Note: the PDK is modified. The flow below ran on IHP SG13G2 with a modified .lib file, in which the cells' delays, pin capacitances and power were randomly rescaled. The results are therefore not those of the original IHP SG13G2. The other PDK files (.lef, .gds, wire RC) are unchanged.

[src/rtl/frame_sequencer.sv]
// Frame scheduler for a double-buffered framebuffer: clear back buffer, run the rasterizer,
// swap on vsync. Owns the framebuffer write port and arbitrates it between clear and raster.
//
// state        | meaning
// S_IDLE       | parked; waits for enable to start a frame
// S_CLEAR      | writing clear colour to every back-buffer entry, one per cycle
// S_START      | one-cycle raster_start pulse (skipped when triangle count is zero)
// S_RENDER     | rasterizer owns the write port until raster_done
// S_WAIT_VSYNC | frame complete; swap buffers on the next vsync pulse
module frame_sequencer #(
    parameter int DISPLAY_WIDTH  = 100,
    parameter int DISPLAY_HEIGHT = 100,
    parameter int FB_DATA_BITS   = 16,
    parameter int FB_SIZE        = DISPLAY_WIDTH * DISPLAY_HEIGHT,
    parameter int FB_ADDR_BITS   = $clog2(FB_SIZE),
    parameter int TRI_CNT_BITS   = 8
) (
    input  logic                    clk,
    input  logic                    rst,
    input  logic                    i_enable,
    input  logic                    i_vsync_pulse,
    input  logic [TRI_CNT_BITS-1:0] i_tri_count,
    input  logic [FB_DATA_BITS-1:0] i_clear_color,
    output logic                    o_raster_start,
    output logic [TRI_CNT_BITS-1:0] o_raster_tri_cnt,
    input  logic                    i_raster_done,
    input  logic                    i_raster_wr_en,
    input  logic [FB_ADDR_BITS-1:0] i_raster_wr_addr,
    input  logic [FB_DATA_BITS-1:0] i_raster_wr_data,
    output logic                    o_fb_wr_en,
    output logic [FB_ADDR_BITS:0]   o_fb_wr_addr,
    output logic [FB_DATA_BITS-1:0] o_fb_wr_data,
    output logic                    o_display_buf,
    output logic                    o_busy,
    output logic                    o_frame_dropped,
    output logic [15:0]             o_frame_count
);

    localparam logic [FB_ADDR_BITS-1:0] LAST_ADDR = FB_ADDR_BITS'(FB_SIZE - 1);

    typedef enum logic [2:0] {
        S_IDLE,
        S_CLEAR,
        S_START,
        S_RENDER,
        S_WAIT_VSYNC
    } state_t;

    state_t                  r_state;
    state_t                  w_next_state;

    logic [TRI_CNT_BITS-1:0] r_tri_cnt;
    logic [FB_DATA_BITS-1:0] r_clear_color;
    logic [FB_ADDR_BITS-1:0] r_clear_addr;
    logic                    r_display_buf;
    logic [15:0]             r_frame_count;
    logic                    r_frame_dropped;
    logic                    r_wr_en;
    logic [FB_ADDR_BITS:0]   r_wr_addr;
    logic [FB_DATA_BITS-1:0] r_wr_data;

    logic                    w_latch;
    logic                    w_swap;
    logic                    w_drop;
    logic                    w_raster_start;
    logic                    w_wr_en;
    logic [FB_ADDR_BITS-1:0] w_wr_addr;
    logic [FB_DATA_BITS-1:0] w_wr_data;

    always_comb begin
        w_next_state   = r_state;
        w_latch        = 1'b0;
        w_swap         = 1'b0;
        w_drop         = 1'b0;
        w_raster_start = 1'b0;
        w_wr_en        = 1'b0;
        w_wr_addr      = '0;
        w_wr_data      = '0;
        case (r_state)
            S_IDLE: begin
                if (i_enable) begin
                    w_latch      = 1'b1;
                    w_next_state = S_CLEAR;
                end
            end
            S_CLEAR: begin
                w_wr_en   = 1'b1;
                w_wr_addr = r_clear_addr;
                w_wr_data = r_clear_color;
                w_drop    = i_vsync_pulse;
                if (r_clear_addr == LAST_ADDR) begin
                    w_next_state = S_START;
                end
            end
            S_START: begin
                w_drop = i_vsync_pulse;
                if (r_tri_cnt == '0) begin
                    w_next_state = S_WAIT_VSYNC;
                end else begin
                    w_raster_start = 1'b1;
                    w_next_state   = S_RENDER;
                end
            end
            S_RENDER: begin
                w_wr_en   = i_raster_wr_en;
                w_wr_addr = i_raster_wr_addr;
                w_wr_data = i_raster_wr_data;
                if (i_raster_done) begin
                    // done and vsync together still make the deadline
                    if (i_vsync_pulse) begin
                        w_swap       = 1'b1;
                        w_latch      = i_enable;
                        w_next_state = i_enable ? S_CLEAR : S_IDLE;
                    end else begin
                        w_next_state = S_WAIT_VSYNC;
                    end
                end else begin
                    w_drop = i_vsync_pulse;
                end
            end
            S_WAIT_VSYNC: begin
                if (i_vsync_pulse) begin
                    w_swap       = 1'b1;
                    w_latch      = i_enable;
                    w_next_state = i_enable ? S_CLEAR : S_IDLE;
                end
            end
            default: w_next_state = S_IDLE;
        endcase
    end

    always_ff @(posedge clk) begin
        if (rst) begin
            r_state <= S_IDLE;
        end else begin
            r_state <= w_next_state;
        end
    end

    always_ff @(posedge clk) begin
        if (rst) begin
            r_tri_cnt       <= '0;
            r_clear_color   <= '0;
            r_clear_addr    <= '0;
            r_display_buf   <= 1'b0;
            r_frame_count   <= '0;
            r_frame_dropped <= 1'b0;
            r_wr_en         <= 1'b0;
            r_wr_addr       <= '0;
            r_wr_data       <= '0;
        end else begin
            r_frame_dropped <= w_drop;
            r_wr_en         <= w_wr_en;
            r_wr_addr       <= {~r_display_buf, w_wr_addr};
            r_wr_data       <= w_wr_data;
            if (w_latch) begin
                r_tri_cnt     <= i_tri_count;
                r_clear_color <= i_clear_color;
                r_clear_addr  <= '0;
            end else if (r_state == S_CLEAR && r_clear_addr != LAST_ADDR) begin
                r_clear_addr <= r_clear_addr + 1'b1;
            end
            if (w_swap) begin
                r_display_buf <= ~r_display_buf;
                r_frame_count <= r_frame_count + 16'd1;
            end
        end
    end

    assign o_raster_start   = w_raster_start;
    assign o_raster_tri_cnt = r_tri_cnt;
    assign o_fb_wr_en       = r_wr_en;
    assign o_fb_wr_addr     = r_wr_addr;
    assign o_fb_wr_data     = r_wr_data;
    assign o_display_buf    = r_display_buf;
    assign o_frame_count    = r_frame_count;
    assign o_frame_dropped  = r_frame_dropped;
    assign o_busy           = (r_state == S_CLEAR) || (r_state == S_START) || (r_state == S_RENDER);

endmodule
[config.mk]
export PLATFORM = ihp-sg13g2
export DESIGN_NAME = frame_sequencer
export DESIGN_NICKNAME = d
export VERILOG_FILES = /design/src/rtl/frame_sequencer.sv
export SDC_FILE = /design/constraint.sdc
export NUM_CORES = 1
export LEC_CHECK = 0
export ABC_AREA = 1
export BUFFER_PORTS_ARGS = -buffer_cell sg13g2_buf_1
export CAP_MARGIN = 20
export CORE_UTILIZATION = 35
export CTS_CLUSTER_DIAMETER = 200
export CTS_CLUSTER_SIZE = 4
export DETAILED_ROUTE_END_ITERATION = 8
export GPL_TIMING_DRIVEN = 0
export HOLD_SLACK_MARGIN = 0.15
export LIB_FILES = /design/modified/sg13g2_stdcell_typ_1p20V_25C.lib
export PLACE_DENSITY = 0.6
export SKIP_LAST_GASP = 1
export SYNTH_ARGS = -nofsm -noshare
export SYNTH_HDL_FRONTEND = slang
export SYNTH_SLANG_ARGS = --single-unit
[constraint.sdc]
create_clock -name clk -period 3.5 [get_ports clk]
set_clock_uncertainty 0.1 [all_clocks]
set_input_delay 0.35 -clock clk [delete_from_list [all_inputs] [get_ports clk]]
set_output_delay 0.35 -clock clk [all_outputs]
set_load 0.02 [all_outputs]
[ihp-sg13g2_excerpts/config.mk]
# From ihp-sg13g2/config.mk (excerpt)
# The design's config.mk overrides what is set with ?=.
export DONT_USE_CELLS += \
sg13g2_lgcp_1 \
sg13g2_sighold \
sg13g2_slgcp_1 \
sg13g2_dfrbp_2
export IO_PLACER_V ?= Metal2
export IO_PLACER_H ?= Metal3
export CORE_MARGIN ?= 17.5
export PLACE_DENSITY ?= 0.65
export MIN_ROUTING_LAYER    ?= Metal2
export MAX_ROUTING_LAYER    ?= Metal5
[ihp-sg13g2_excerpts/tech.lef]
# From ihp-sg13g2/lef/sg13g2_tech.lef (excerpt)
LAYER Metal1
  TYPE ROUTING ;
  DIRECTION HORIZONTAL ;
  PITCH 0.42 ;
  WIDTH 0.16 ;
END Metal1
LAYER Metal2
  TYPE ROUTING ;
  DIRECTION VERTICAL ;
  PITCH 0.48 ;
  WIDTH 0.20 ;
END Metal2
LAYER Metal3
  TYPE ROUTING ;
  DIRECTION HORIZONTAL ;
  PITCH 0.42 ;
  WIDTH 0.20 ;
END Metal3
LAYER Metal4
  TYPE ROUTING ;
  DIRECTION VERTICAL ;
  PITCH 0.48 ;
  WIDTH 0.20 ;
END Metal4
LAYER Metal5
  TYPE ROUTING ;
  DIRECTION HORIZONTAL ;
  PITCH 0.42 ;
  WIDTH 0.20 ;
END Metal5
# From ihp-sg13g2/lef/sg13g2_stdcell.lef (excerpt)
SITE CoreSite
  CLASS CORE ;
  SIZE 0.48 BY 3.78 ;
END CoreSite
[ihp-sg13g2_excerpts/setRC.tcl]
# From ihp-sg13g2/setRC.tcl (excerpt)
# kohm/um and pF/um, for estimates until the routed wires are extracted.
set_layer_rc -layer Metal2 -resistance 2.53519E-03 -capacitance 1.69121E-04
set_layer_rc -layer Metal3 -resistance 1.54329E-03 -capacitance 1.82832E-04
set_layer_rc -layer Metal4 -resistance 6.31424E-04 -capacitance 1.66454E-04
set_layer_rc -layer Metal5 -resistance 6.84051E-04 -capacitance 8.57431E-05
set_wire_rc -signal -resistance 2.07259E-03 -capacitance 1.73072E-04
set_wire_rc -clock -resistance 2.48603E-03 -capacitance 1.44812E-04
[ihp-sg13g2_excerpts/modified/cells.lib]
/* Modified .lib (not the original IHP SG13G2 values) */
/* An excerpt, not the whole library; the values are the modified ones that the flow read. Cells:
   for some kinds of gate, the type with the most total area after synthesis of the first run. Some
   cells of the worst setup path after layout of the first run are included. Delay tables are given
   for some arcs of that path, cut to the rows and columns near its slews and loads. The other
   tables are samples, cut to their first index points. Everything else is left out. */
/* /design/modified/sg13g2_stdcell_typ_1p20V_25C.lib (modified) */
library (sg13g2_stdcell_typ_1p20V_25C) {
  delay_model : table_lookup;
  capacitive_load_unit (1,pf);
  leakage_power_unit : "1pW";
  time_unit : "1ns";
  voltage_unit : "1V";
  input_threshold_pct_fall : 50;
  input_threshold_pct_rise : 50;
  nom_voltage : 1.2;
  output_threshold_pct_fall : 50;
  output_threshold_pct_rise : 50;
  slew_lower_threshold_pct_fall : 20;
  slew_lower_threshold_pct_rise : 20;
  slew_upper_threshold_pct_fall : 80;
  slew_upper_threshold_pct_rise : 80;
  power_lut_template (POWER_7x7ds1) {
    variable_1 : input_transition_time;
    variable_2 : total_output_net_capacitance;
  }
  lu_table_template (TIMING_DELAY_7x7ds1) {
    variable_1 : input_net_transition;
    variable_2 : total_output_net_capacitance;
  }
  power_lut_template (passive_POWER_7x1ds1) {
    variable_1 : input_transition_time;
  }
  cell (sg13g2_a21oi_1) {
    area : 9.072;
    cell_leakage_power : 149.965;
    pin (Y) {
      direction : "output";
      function : "!((A1*A2)+B1)";
      timing () {
        related_pin : "A1";
        timing_sense : negative_unate;
        timing_type : combinational;
        cell_rise (TIMING_DELAY_7x7ds1) {
          index_1 ("0.0186, 0.0966");
          index_2 ("0.001, 0.0234, 0.039");
          values ( \
            "0.0318989, 0.121518, 0.18274", \
            "0.0494005, 0.14359, 0.205101" \
          );
        }
      }
      timing () {
        related_pin : "A2";
        timing_sense : negative_unate;
        timing_type : combinational;
        cell_fall (TIMING_DELAY_7x7ds1) {
          index_1 ("0.174, 0.3294");
          index_2 ("0.001, 0.0234");
          values ( \
            "0.06219, 0.141388", \
            "0.0800945, 0.177655" \
          );
        }
      }
      internal_power () {
        related_pin : "B1";
        rise_power (POWER_7x7ds1) {
          index_1 ("0.0186, 0.0966, 0.174");
          index_2 ("0.001, 0.0234, 0.039");
          values ( \
            "0.00167563, 0.00200996, 0.00197912", \
            "0.00163122, 0.00182401, 0.00185989", \
            "0.00174628, 0.00176681, 0.00181127" \
          );
        }
      }
    }
    pin (A1) {
      direction : "input";
      capacitance : 0.00406879;
    }
    pin (A2) {
      direction : "input";
      capacitance : 0.00411681;
    }
    pin (B1) {
      direction : "input";
      capacitance : 0.00388569;
    }
  }
  cell (sg13g2_and2_1) {
    area : 9.072;
    cell_leakage_power : 173.389;
    pin (X) {
      direction : "output";
      function : "(A*B)";
      timing () {
        related_pin : "A";
        timing_sense : positive_unate;
        timing_type : combinational;
        cell_rise (TIMING_DELAY_7x7ds1) {
          index_1 ("0.0186, 0.0966, 0.174");
          index_2 ("0.001, 0.0234, 0.039");
          values ( \
            "0.0590048, 0.120223, 0.159119", \
            "0.0876536, 0.149738, 0.188566", \
            "0.106454, 0.169274, 0.208303" \
          );
        }
      }
    }
    pin (A) {
      direction : "input";
      capacitance : 0.00259341;
    }
    pin (B) {
      direction : "input";
      capacitance : 0.00258684;
    }
  }
  cell (sg13g2_buf_1) {
    area : 7.2576;
    cell_leakage_power : 152.237;
    pin (X) {
      direction : "output";
      function : "A";
      timing () {
        related_pin : "A";
        timing_sense : positive_unate;
        timing_type : combinational;
        cell_rise (TIMING_DELAY_7x7ds1) {
          index_1 ("0.0186, 0.0966, 0.174, 0.3294");
          index_2 ("0.001, 0.0234, 0.039, 0.0648, 0.108");
          values ( \
            "0.056162, 0.130306, 0.179547, 0.260825, 0.396595", \
            "0.093761, 0.168628, 0.217949, 0.2991, 0.435077", \
            "0.11728, 0.19298, 0.242208, 0.323495, 0.459291", \
            "0.150186, 0.229056, 0.27819, 0.359111, 0.494747" \
          );
        }
        cell_fall (TIMING_DELAY_7x7ds1) {
          index_1 ("0.0186, 0.0966");
          index_2 ("0.001, 0.0234");
          values ( \
            "0.0595491, 0.121917", \
            "0.0965939, 0.160614" \
          );
        }
      }
    }
    pin (A) {
      direction : "input";
      capacitance : 0.00328192;
    }
  }
  cell (sg13g2_dfrbpq_1) {
    area : 48.9888;
    cell_leakage_power : 459.464;
    pin (Q) {
      direction : "output";
      function : "IQ";
      timing () {
        related_pin : "CLK";
        timing_sense : non_unate;
        timing_type : rising_edge;
        cell_rise (TIMING_DELAY_7x7ds1) {
          index_1 ("0.0186, 0.0966, 0.174");
          index_2 ("0.001, 0.0234");
          values ( \
            "0.186011, 0.263652", \
            "0.230721, 0.309045", \
            "0.261267, 0.339448" \
          );
        }
      }
    }
    pin (CLK) {
      direction : "input";
      capacitance : 0.00362828;
      internal_power () {
        rise_power (passive_POWER_7x1ds1) {
          index_1 ("0.0186, 0.0966, 0.174");
          values ( \
            "0.0082851, 0.00799537, 0.00801517" \
          );
        }
      }
    }
    pin (D) {
      direction : "input";
      capacitance : 0.0018597;
    }
    pin (RESET_B) {
      direction : "input";
      capacitance : 0.00666352;
    }
    ff (IQ,IQN) {
      clear : "RESET_B'";
      clocked_on : "CLK";
      next_state : "D";
    }
  }
  cell (sg13g2_dlygate4sd3_1) {
    area : 16.3296;
    pin (X) {
      direction : "output";
      function : "A";
      timing () {
        related_pin : "A";
        timing_sense : positive_unate;
        timing_type : combinational;
        cell_fall (TIMING_DELAY_7x7ds1) {
          index_1 ("0.0186, 0.0966");
          index_2 ("0.001, 0.0234");
          values ( \
            "0.405591, 0.493869", \
            "0.454345, 0.542595" \
          );
        }
      }
    }
    pin (A) {
      direction : "input";
      capacitance : 0.00217754;
    }
  }
  cell (sg13g2_inv_1) {
    area : 5.4432;
    cell_leakage_power : 68.6735;
    pin (Y) {
      direction : "output";
      function : "!(A)";
      timing () {
        related_pin : "A";
        timing_sense : negative_unate;
        timing_type : combinational;
        cell_rise (TIMING_DELAY_7x7ds1) {
          index_1 ("0.0186, 0.0966");
          index_2 ("0.001, 0.0234, 0.039");
          values ( \
            "0.0203591, 0.0840479, 0.126856", \
            "0.0394351, 0.126105, 0.170619" \
          );
        }
      }
    }
    pin (A) {
      direction : "input";
      capacitance : 0.00352696;
    }
  }
  cell (sg13g2_nand2_1) {
    area : 7.2576;
    cell_leakage_power : 86.9328;
    pin (Y) {
      direction : "output";
      function : "!(A*B)";
      timing () {
        related_pin : "A";
        timing_sense : negative_unate;
        timing_type : combinational;
        cell_rise (TIMING_DELAY_7x7ds1) {
          index_1 ("0.0186, 0.0966");
          index_2 ("0.001, 0.0234");
          values ( \
            "0.0211277, 0.0807801", \
            "0.0406462, 0.120447" \
          );
        }
      }
    }
    pin (A) {
      direction : "input";
      capacitance : 0.00297251;
    }
    pin (B) {
      direction : "input";
      capacitance : 0.00306746;
    }
  }
  cell (sg13g2_nor2_1) {
    area : 7.2576;
    cell_leakage_power : 72.1434;
    pin (Y) {
      direction : "output";
      function : "!(A+B)";
      internal_power () {
        related_pin : "B";
        rise_power (POWER_7x7ds1) {
          index_1 ("0.0186, 0.0966, 0.174");
          index_2 ("0.001, 0.0234, 0.039");
          values ( \
            "0.00180351, 0.00214083, 0.00214286", \
            "0.00173615, 0.00193633, 0.001965", \
            "0.00186057, 0.00191847, 0.00193384" \
          );
        }
      }
    }
    pin (A) {
      direction : "input";
      capacitance : 0.00422655;
    }
    pin (B) {
      direction : "input";
      capacitance : 0.00405749;
    }
  }
  cell (sg13g2_nor3_1) {
    area : 9.072;
    pin (Y) {
      direction : "output";
      function : "!(A+B+C)";
      timing () {
        related_pin : "B";
        timing_sense : negative_unate;
        timing_type : combinational;
        cell_fall (TIMING_DELAY_7x7ds1) {
          index_1 ("0.0966, 0.174, 0.3294");
          index_2 ("0.001, 0.0234");
          values ( \
            "0.0433136, 0.0962637", \
            "0.0556811, 0.12379", \
            "0.0721304, 0.16525" \
          );
        }
      }
    }
    pin (A) {
      direction : "input";
      capacitance : 0.00418526;
    }
    pin (B) {
      direction : "input";
      capacitance : 0.00420094;
    }
    pin (C) {
      direction : "input";
      capacitance : 0.00402928;
    }
  }
  cell (sg13g2_o21ai_1) {
    area : 9.072;
    cell_leakage_power : 105.111;
    pin (Y) {
      direction : "output";
      function : "!((A1+A2)*B1)";
      timing () {
        related_pin : "A1";
        timing_sense : negative_unate;
        timing_type : combinational;
        cell_rise (TIMING_DELAY_7x7ds1) {
          index_1 ("0.0186, 0.0966, 0.174");
          index_2 ("0.001, 0.0234, 0.039");
          values ( \
            "0.0675099, 0.225863, 0.334294", \
            "0.0963018, 0.258592, 0.367309", \
            "0.115023, 0.286603, 0.395717" \
          );
        }
      }
    }
    pin (A1) {
      direction : "input";
      capacitance : 0.00337155;
    }
    pin (A2) {
      direction : "input";
      capacitance : 0.0033406;
    }
    pin (B1) {
      direction : "input";
      capacitance : 0.00320963;
    }
  }
  cell (sg13g2_tiehi) {
    area : 7.2576;
    cell_leakage_power : 42.9689;
    pin (L_HI) {
      direction : "output";
      function : "1";
    }
  }
}
(results with the modified .lib)
* Use of the excerpt's cells after synthesis of the first run
** Cells by type
- dfrbpq_1 :: number 91, area 4458.0 um2
- nor2_1 :: number 67, area 486.3 um2
- a21oi_1 :: number 38, area 344.7 um2
- inv_1 :: number 57, area 310.3 um2
- nor3_1 :: number 32, area 290.3 um2
- o21ai_1 :: number 28, area 254.0 um2
- buf_1 :: number 20, area 145.2 um2
- nand2_1 :: number 17, area 123.4 um2
- and2_1 :: number 3, area 27.2 um2
- tiehi :: number 1, area 7.3 um2
- other types (13) :: number 68, area 719.2 um2
- total :: number 422, area 7165.7 um2

* Worst setup path after layout of the first run, arc by arc
With extracted wires. A load is pins plus wire; the timer also models wire resistance, so a delay can differ from the table's value at that load.
** Launch
- Path type :: input to register
- Input arrival :: 0.3500 ns
** Arcs
- dlygate4sd3_1 :: pins A to X, edges fall to fall, wire delay to the input 0.0001 ns, input transition 0.0001 ns, output load 0.0084 pF, arc delay 0.4231 ns
- buf_1 :: pins A to X, edges fall to fall, wire delay to the input 0.0001 ns, input transition 0.0588 ns, output load 0.0124 pF, arc delay 0.1109 ns
- inv_1 :: pins A to Y, edges fall to rise, wire delay to the input 0.0001 ns, input transition 0.0539 ns, output load 0.0253 pF, arc delay 0.1084 ns
- nor3_1 :: pins B to Y, edges rise to fall, wire delay to the input 0.0002 ns, input transition 0.1092 ns, output load 0.0131 pF, arc delay 0.0751 ns
- a21oi_1 :: pins A1 to Y, edges fall to rise, wire delay to the input 0.0001 ns, input transition 0.0512 ns, output load 0.0251 pF, arc delay 0.1370 ns
- buf_1 :: pins A to X, edges rise to rise, wire delay to the input 0.0005 ns, input transition 0.1543 ns, output load 0.0162 pF, arc delay 0.1626 ns
- buf_1 :: pins A to X, edges rise to rise, wire delay to the input 0.0000 ns, input transition 0.0860 ns, output load 0.0492 pF, arc delay 0.2442 ns
- buf_1 :: pins A to X, edges rise to rise, wire delay to the input 0.0014 ns, input transition 0.2319 ns, output load 0.0152 pF, arc delay 0.1783 ns
- buf_1 :: pins A to X, edges rise to rise, wire delay to the input 0.0000 ns, input transition 0.0834 ns, output load 0.0504 pF, arc delay 0.2471 ns
- a21oi_1 :: pins A2 to Y, edges rise to fall, wire delay to the input 0.0004 ns, input transition 0.2372 ns, output load 0.0055 pF, arc delay 0.0867 ns
** At the end point
- Arrival time :: 2.1264 ns
- Data required time :: 3.6651 ns
- Slack :: 1.5388 ns

(results with the modified .lib)
==> metrics, run 1 <==
status finished, violations left; failing checks max-fanout violations; Seq cells post-synth 91; initial drt markers 164; Startpoint Class primary input; worst skew pair latency 410 ps; Residual DRC 0; largest net degree at the start of global routing 17; gate count after technology mapping 422; crit path kind in -> reg; clock transition at the registers of the reported paths 40 ps; Metal4 routed WL ~290 um; hold crit path type reg -> reg; # clock sinks 91; fmax 510 MHz; # IOs 120; VDD IR max between 0.003 and 0.004 V; Die H between 150 and 200 um; HPWL Detailed 12900 um; syn avg cell area 17.0 um2; DRT Wirelength 16800 um; Fin. Hold Viols 0; Worst-Margin Slew 263 ps; RePlAce Congestion ~0.52; H-tree levels 4; Worst EP required 3670 ps; Layout area overhead 47.8%; RSZ-0062 raised after global routing no; initial antenna violation count 0; Buf/Inv on CP 7; vias per cell 5.08; Starting Density 0.359; Synth top area share 0.622; Finish-stage setup viols 0; fin crit share 0.560; area of the multi-input gates about 0.0022 mm2; Synth Warn # 1; post-layout min period 1960 ps; Critical Path Max Stage Delay 420 ps; final core occ 0.531; Mapped Area just over 0.007 mm2; pins over their fanout limit 1; max_cap viols 0; Synth cell types 23; die width 178 um; Cell Chain, Critical Path dlygate4sd3_1, buf_1, inv_1, nor3_1, a21oi_1, buf_1, buf_1, buf_1, buf_1, a21oi_1; CTS Buffer Depth 2; Pwr Density 242 mW/mm2; die area 0.0317 mm2; post-synthesis sequential area ratio 0.622; register area 0.00446 mm2; Antenna Cells 0; CTS tree done; vias in the first global route 3883; nets@finish between 700 and 800; top fanout value on the critical path 8; CTS Root Cell buf_8; Crit path arrival time 2130 ps; Metal3 routed WL 7430 um; global-route wire length before repair 26000 um; CTS Buf Count 17; Well Taps 0; Total Power 2.56 mW; Total Neg Setup Slack 0 ps; total track usage 0.0743; wire length per cell 23.0 um; commonest non-fill, non-tap cells in the layout buf_1 (158), dfrbpq_1 (91), tiehi (91); Worst setup EP type flop; fraction of layout cells with a size suffix above 1 0.0437; commonest non-fill, non-tap cell in the layout buf_1; cell taking the most area after synthesis dfrbpq_1; Slowest-stage cell, CP dlygate4sd3_1; Max Slew Vio Count 0; core box area 0.0199 mm2; Filler cells approximately 1.1k; leakage power approximately 540 nW; Rows 37; Final ANT Viol Nets 0; Slew HR 0.895; CP most frequent cell buf_1; Remaining Overflow, GRT 0; PortBufs 118; setup bufs post-CTS 0; Top Family by Delay on Critical Path buffers and inverters; Metal2 WL 9090 um; total number of vias 3717; synth top area cells dfrbpq_1 (62%), nor2_1 (6.8%), a21oi_1 (4.8%); drt pass-1 iters 4
timing repair:
action	in CTS	in global routing
hold buffers	60	0
endpoints found under the hold margin	61	0
resized for setup	0	0
per-stage QoR:
| step | instances | hold slack, ps | area [um2] | setup slack, ps |
|---|---|---|---|---|
| 2_1_floorplan | 512 | 202 | 7820 | 2000 |
| 5_1_grt | 732 | 239 | 10600 | 1400 |
| 6_report | 732 | 232 | 10600 | 1540 |
| 3_5_place_dp | 650 | 216 | 8820 | 1580 |
| 3_3_place_gp | 630 | 214 | 8680 | 1750 |
| 4_1_cts | 732 | 230 | 10600 | 1560 |
final timing paths:
kind / from / to / slack, ps / depth (start not counted)
setup / recovery: i_vsync_pulse / r_clear_color[9] / 1540 / 10
hold / removal: r_clear_color[6] / r_clear_color[6] / 230 / 2
setup reg to reg: r_state[2] / o_frame_dropped / 1580 / 8
hold reg to reg: r_clear_color[6] / r_clear_color[6] / 230 / 2
per-layer routing:
| layer | up-vias | global-route usage | part of all wire |
|---|---|---|---|
| Metal1 | 2013 | - | - |
| Metal2 | 1631 | 0.187 | 0.54 |
| Metal3 | 73 | 0.117 | 0.44 |
| Metal4 | 0 | 0 | 0.017 |
| Metal5 | - | 0 | 0 |
area by class of cell:
| class | count | area share |
|---|---|---|
| tie cells | 91 | 0.0623 |
| clock buffers | 22 | 0.0750 |
| repair buffers | 198 | 0.187 |
| inverters | 58 | 0.0300 |
| flip-flops and latches | 91 | 0.421 |
| multi-input cells | 252 | 0.211 |
| plain buffers | 20 | 0.0137 |
state kept, by name, summed over array words and instances (netlist names):
signal / cells
o_fb_wr_data: 16
r_clear_addr: 14
o_fb_wr_addr: 15
o_frame_dropped: 1
r_state: 3
o_display_buf: 1
o_fb_wr_en: 1
o_raster_tri_cnt: 8
o_frame_count: 16
r_clear_color: 16
report_power, final:
part / total, mW / switching [mW] / internal (mW)
clock: 0.822 / 0.401 / 0.421
combinational: 0.494 / 0.378 / 0.116
sequential: 1.25 / 0.0630 / 1.18
synthesized netlist by cell type, drive strengths merged:
library cell	instances
nor2	70
a22oi	30
nor2b	9
inv	58
nand3	10
tiehi	1
and3	2
nand2	19
nor3	34
dfrbpq	91
nand4	3
a21oi	39
and2	3
nand2b	2
nor4	3
buf	20
o21ai	28
worst register-to-register path, delay by kind of cell (launching register included):
family,cells,stage delay (ps)
DFF,1,320
and+or+nand+nor,3,290
buffers and inverters,4,1020
AOI/OAI and AO/OA,1,50
logic make-up (layout without fill, tap and decap cells):
logic type	Yosys count	count (layout)	share of synthesized area
flip-flops	91	91	0.622
AO/OA/AOI/OAI	97	97	0.131
AND/OR/NAND/NOR	155	155	0.181
other	1	91	0.00101
buffers and inverters	78	298	0.0646
(Power assumes the default switching activity.)
==> run 2, diff against run 1 <==
Settings changed: PLACE_DENSITY 0.6 to 0.62.
Clock period 3.5 ns to 1.7 ns, I/O delays scaled along.
(results with the modified .lib)
==> run 2 against run 1 <==
Compared with the run above:
- the flow still finishes with violations (max-fanout violations)
- sequential power increased by 100%
- sequential cell count unchanged
- register-to-register slack got worse by 1600 ps
- combinational power increased by 110%
- worst hold slack got worse by 4.8 ps
- setup slack got worse by 1500 ps
- critical path depth increased by 1
- non-clock buffer count increased by 8
- final area increased by 0.99%
- clock power increased by 110%
- power increased by 110%
- highest routed layer is now Metal5
==> metrics, run 2 (synthesized netlist as in run 1, its figures left out) <==
status finished, violations left (unchanged); failing checks max-fanout violations (unchanged); Placement Setup Slack -178 ps (was 1580 ps); Int Pwr 3.57 mW (was 1.72 mW); # IOs 120 (unchanged); VDD IR max 0.00879 V (was 0.00393 V); hold crit path type reg -> reg (unchanged); Final ANT Viol Nets 0 (unchanged); DRT Wirelength 16800 um (about the same); FF-to-FF setup slack 30 ps (was 1580 ps); R2R cell count 11 (was 8); placed cells 650 (unchanged); Worst setup EP type flop (unchanged); final setup margin 25.8 ps (was 1540 ps); Antenna Cells 0 (unchanged); CP most frequent cell nand3_1 (was buf_1); die area 0.0317 mm2 (unchanged); die width 178 um (unchanged); global-route wire length before repair 26000 um (about the same); Worst R2R Start r_state[0] (was r_state[2]); top fanout value on the critical path 5 (was 8); fmax 597 MHz; nets@finish 797 (was 789); Crit path arrival time 1840 ps (was 2130 ps); pins over their fanout limit 1 (unchanged); net switching power 1.75 mW (was 0.842 mW); CTS tree done (unchanged); CTS Buffer Depth 2 (unchanged); vias per cell 5.00 (was 5.08); total number of vias 3702 (was 3717); Comb power frac 0.199 (was 0.193); WHS 227 ps (was 232 ps); Remaining Overflow, GRT 0 (unchanged); Fin. Hold Viols 0 (unchanged); core box area 0.0199 mm2 (unchanged); PortBufs 118 (unchanged); drt pass-1 iters 4 (unchanged); post-layout min period around 1700 ps; HPWL Detailed 12800 um (was 12900 um); Slowest-stage cell, CP dfrbpq_2 (was dlygate4sd3_1); # clock sinks 91 (unchanged); crit path kind reg -> reg (was in -> reg); vias in the first global route 3875 (was 3883); commonest non-fill, non-tap cell in the layout buf_1 (unchanged); Post-DP Area 0.00882 mm2 (unchanged); clock power share 0.320 (was 0.321); Finish-stage setup viols 0 (unchanged); total track usage 0.0732 (was 0.0743); Filler cells 1112 (was 1126); Cell Chain, Critical Path inv_2, nor2_2, nand3_1, a21oi_2, nand3_1, nor3_2, nand3_1, nor3_2, nor2b_2, nor2_1, nor2_1 (was dlygate4sd3_1, buf_1, inv_1, nor3_1, a21oi_1, buf_1, buf_1, buf_1, buf_1, a21oi_1); Well Taps 0 (unchanged); Switching Share 0.329 (about the same); crit path from r_state[0] (was i_vsync_pulse); Startpoint Class flop (was primary input); Slew HR 0.893 (was 0.895); CTS Buf Count 17 (unchanged); RePlAce Congestion 0.532 (was 0.523); fin crit share 0.985; wire length per cell 22.7 um (was 23.0 um); H-tree levels 4 (unchanged); Rows 37 (unchanged); RSZ-0062 raised after global routing yes (was no); Worst EP required 1860 ps (was 3670 ps); Die H 178 um (unchanged); commonest non-fill, non-tap cells in the layout buf_1 (161), tiehi (91), dfrbpq_1 (89) (was buf_1 (158), dfrbpq_1 (91), tiehi (91)); leakage power 536 nW (was 535 nW); final instance area 0.0107 mm2 (was 0.0106 mm2); initial drt markers 185 (was 164); Seq pwr share 0.480 (was 0.487); clock transition at the registers of the reported paths 40 ps (about the same); Layout Cells excl Fill 740 (was 732); Layout area overhead 49.3% (was 47.8%); CTS Root Cell buf_8 (unchanged); max_cap viols 0 (unchanged); Max Slew Vio Count 0 (unchanged); largest net degree at the start of global routing 17 (unchanged); worst skew pair latency 410 ps (about the same); Reg-to-Reg End o_frame_count[14] (was o_frame_dropped); fraction of layout cells with a size suffix above 1 0.0581 (was 0.0437); initial antenna violation count 0 (unchanged); Critical Path Max Stage Delay 250 ps (was 420 ps); Residual DRC 0 (unchanged); Pwr Density 497 mW/mm2 (was 242 mW/mm2); Worst-Margin Slew 268 ps (was 263 ps); Starting Density 0.359 (unchanged); Total Neg Setup Slack 0 ps (unchanged); crit path to o_frame_count[14] (was r_clear_color[9])
run 2: cell types whose count changed in the layout (fill, tap and decap cells not counted), sizes merged:
cell / delta
buf: +8
run 2: area by class of cell:
class	count	area, um2	area share
buffer	20	145	0.0136
clock buffer	22	795	0.0743
inverter	58	318	0.0297
sequential	91	4460	0.417
multi-input combinational	252	2260	0.211
tie	91	660	0.0617
timing repair buffer	206	2060	0.193
run 2: repair_timing:
item	in CTS	in global routing
resized for setup	5	5
pin swaps	0	5
setup endpoints to repair	28	27
hold buffers	60	0
setup buffers	0	8
endpoints found under the hold margin	74	0
gates cloned	0	0
run 2: worst max-delay path: cells and delay by family, from the launching register on:
family / cells / cell delay (ps)
flip-flops: 1 / 250
AND/OR/NAND/NOR: 9 / 1040
buffers and inverters: 1 / 40
AO/OA/AOI/OAI: 1 / 100
run 2: through the flow:
step,power (mW),utilization
4_1_cts,5.35,0.532
2_1_floorplan,3.18,-
6_report,5.32,0.537
5_1_grt,5.60,0.537
3_5_place_dp,3.54,0.442
3_3_place_gp,3.47,0.435
run 2: layer usage:
metal   routed length (um)  track usage  vias to the layer above
Metal1                   -            -                     2021
Metal3                7340        0.113                       71
Metal2                9020        0.188                     1608
Metal4                 410            0                        2
Metal5                   1            0                        -
run 2: worst min-delay path by stage:
| stage | from | end | slack, ps | cells after the start |
|---|---|---|---|---|
| 2_1_floorplan | i_vsync_pulse | o_frame_dropped | 160 | 2 |
| 3_3_place_gp | r_clear_color[8] | r_clear_color[8] | 210 | 2 |
| 3_5_place_dp | r_clear_color[8] | r_clear_color[8] | 210 | 2 |
| 4_1_cts | r_clear_color[8] | r_clear_color[8] | 230 | 2 |
| 5_1_grt | i_raster_wr_addr[9] | o_fb_wr_addr[9] | 230 | 4 |
| 6_report | r_clear_color[10] | r_clear_color[10] | 230 | 2 |
run 2: power by group through the flow:
| stage | Clock, mW | Combinational, mW | Sequential (mW) |
|---|---|---|---|
| 5_1_grt | 1.83 | 1.19 | 2.58 |
| 2_1_floorplan | 0 | 0.565 | 2.61 |
| 3_3_place_gp | 0 | 0.886 | 2.58 |
| 4_1_cts | 1.75 | 1.03 | 2.57 |
| 3_5_place_dp | 0 | 0.953 | 2.59 |
| 6_report | 1.70 | 1.06 | 2.56 |
==> run 3, diff against run 2 <==
Settings changed: PLACE_DENSITY 0.62 to 0.6, SLEW_MARGIN from default to 10.
Clock period 1.7 ns to 1.9 ns, I/O delays scaled along.
(results with the modified .lib)
==> run 3 against run 2 <==
Compared with the run above:
- the flow still finishes with violations (max-fanout violations)
- sequential share of layout area is 0.30 points higher
- first-iteration DRC count is 24% lower
- final area down 0.75%
- core utilization fell by 0.40 points
- final cell count is 0.95% lower
- setup slack better by 120 ps
- power shrank 11%
- wire length about the same
- critical path depth decreased by 2
==> metrics, run 3 (synthesized netlist as in run 1, its figures left out) <==
status finished, violations left (unchanged); failing checks max-fanout violations (unchanged); PortBufs 118 (unchanged); CTS tree done (unchanged); die width 178 um (unchanged); total track usage 0.0742 (was 0.0732); total number of vias 3678 (was 3702); RePlAce Congestion 0.523 (was 0.532); crit path kind reg -> reg (unchanged); commonest non-fill, non-tap cells in the layout buf_1 (156), tiehi (91), dfrbpq_1 (90) (was buf_1 (161), tiehi (91), dfrbpq_1 (89)); RSZ-0062 raised after global routing no (was yes); Residual DRC 0 (unchanged); initial antenna violation count 0 (unchanged); Worst EP required 2060 ps (was 1860 ps); Int Pwr 3.18 mW (was 3.57 mW); nets@finish 790 (was 797); wire length per cell 22.9 um (was 22.7 um); post-layout min period 1750 ps (was 1670 ps); Antenna Cells 0 (unchanged); Die H 178 um (unchanged); H-tree levels 4 (unchanged); fmax 570 MHz (was 597 MHz); vias in the first global route 3880 (was 3875); Finish-stage setup viols 0 (unchanged); max_cap viols 0 (unchanged); clock transition at the registers of the reported paths 40 ps (about the same); hold crit path type reg -> reg (unchanged); top fanout value on the critical path 4 (was 5); Max Slew Vio Count 0 (unchanged); Remaining Overflow, GRT 0 (unchanged); HPWL Detailed 12900 um (was 12800 um); Well Taps 0 (unchanged); fin crit share 0.923 (was 0.985); pins over their fanout limit 1 (unchanged); Metal3 routed WL 7410 um (was 7340 um); VDD IR max 0.00723 V (was 0.00879 V); Rows 37 (unchanged); CTS Buf Count 17 (unchanged); Pwr Density 446 mW/mm2 (was 497 mW/mm2); Seq pwr share 0.486 (was 0.480); WHS 231 ps (was 227 ps); Startpoint Class flop (unchanged); Starting Density 0.359 (unchanged); Worst setup EP type flop (unchanged); # IOs 120 (unchanged); DRT Wirelength 16800 um (about the same); drt pass-1 iters 4 (unchanged); fraction of layout cells with a size suffix above 1 0.0518 (was 0.0581); commonest non-fill, non-tap cell in the layout buf_1 (unchanged); Fin. Hold Viols 0 (unchanged); Total Neg Setup Slack 0 ps (unchanged); final setup margin 147 ps (was 25.8 ps); net switching power 1.55 mW (was 1.75 mW); Switching Share 0.328 (was 0.329); Final ANT Viol Nets 0 (unchanged); clock power share 0.320 (about the same); core box area 0.0199 mm2 (unchanged); Total Power 4.73 mW (was 5.32 mW); Worst-Margin Slew 269 ps (was 268 ps); CTS Root Cell buf_8 (unchanged); worst skew pair latency 410 ps (about the same); Placement Setup Slack 50.2 ps (was -178 ps); largest net degree at the start of global routing 17 (unchanged); Metal2 WL 9010 um (was 9020 um); die area 0.0317 mm2 (unchanged); vias per cell 5.02 (was 5.00); Slew HR 0.893 (about the same); Layout area overhead 48.2% (was 49.3%); initial drt markers 140 (was 185); global-route wire length before repair 26000 um (about the same); Metal4 routed WL 350 um (was 410 um); CTS Buffer Depth 2 (unchanged); Crit path arrival time 1920 ps (was 1840 ps); Comb power frac 0.194 (was 0.199); leakage power 534 nW (was 536 nW); # clock sinks 91 (unchanged)
-- run 3: changes by cell type in the layout (fill, tap and decap cells not counted) --
cell and delta:
dfrbpq_1 +1, nor2b_2 -1, buf_2 -1, dfrbpq_2 -1
a21oi_2 -1, buf_1 -5, a21oi_1 +1, buf_8 -1
nor2b_1 +1
-- run 3: per-layer routing --
layer | track usage | up-vias | share of wire
Metal1 | - | 2010 | -
Metal2 | 0.187 | 1603 | 0.54
Metal3 | 0.117 | 65 | 0.44
Metal4 | 0 | 0 | 0.021
Metal5 | 0 | - | 0
-- run 3: power groups by stage --
stage | logic (mW) | clock network, mW | registers [mW]
after floorplan | 0.505 | 0 | 2.34
after global placement | 0.789 | 0 | 2.32
after detailed placement | 0.854 | 0 | 2.32
after CTS | 0.912 | 1.56 | 2.30
after global routing | 1.04 | 1.63 | 2.32
final | 0.920 | 1.51 | 2.30
-- run 3: cell type report --
cell class / instances / area (um2)
Fill cell: 1129 / 9320
Sequential cell: 91 / 4460
Multi-Input combinational cell: 252 / 2250
Timing Repair Buffer: 199 / 1990
Clock buffer: 22 / 795
Tie cell: 91 / 660
Inverter: 58 / 318
Buffer: 20 / 145
-- run 3: final timing paths --
check,from,to,slack (ps),cells past startpoint
max reg2reg,r_clear_addr[0],r_state[1],150,9
max,r_clear_addr[0],r_state[1],150,9
min,r_clear_color[15],r_clear_color[15],230,2
min reg2reg,r_clear_color[15],r_clear_color[15],230,2
-- run 3: what timing repair did --
action	4_1_cts	5_1_grt
resized for setup	0	6
hold buffers	60	0
setup buffers	0	1
setup endpoints to repair	0	21
endpoints found under the hold margin	72	0
-- run 3: worst max-delay path, cell delays in order (launching register included) --
cell and delay, ps:
dfrbpq_1 270, nand2_1 110, nor3_2 100, and2_1 100
nand4_1 150, nand2_2 110, and3_1 150, o21ai_1 70
a21oi_1 50, dlygate4sd3_1 410
-- run 3: per-stage QoR --
step / std cells / utilization / instance area, um2
finish: 733 / 0.533 / 10600
global route: 733 / 0.533 / 10600
CTS: 732 / 0.531 / 10600
detailed placement: 650 / 0.442 / 8820
global placement: 630 / 0.435 / 8680
floorplan: 512 / - / 7820
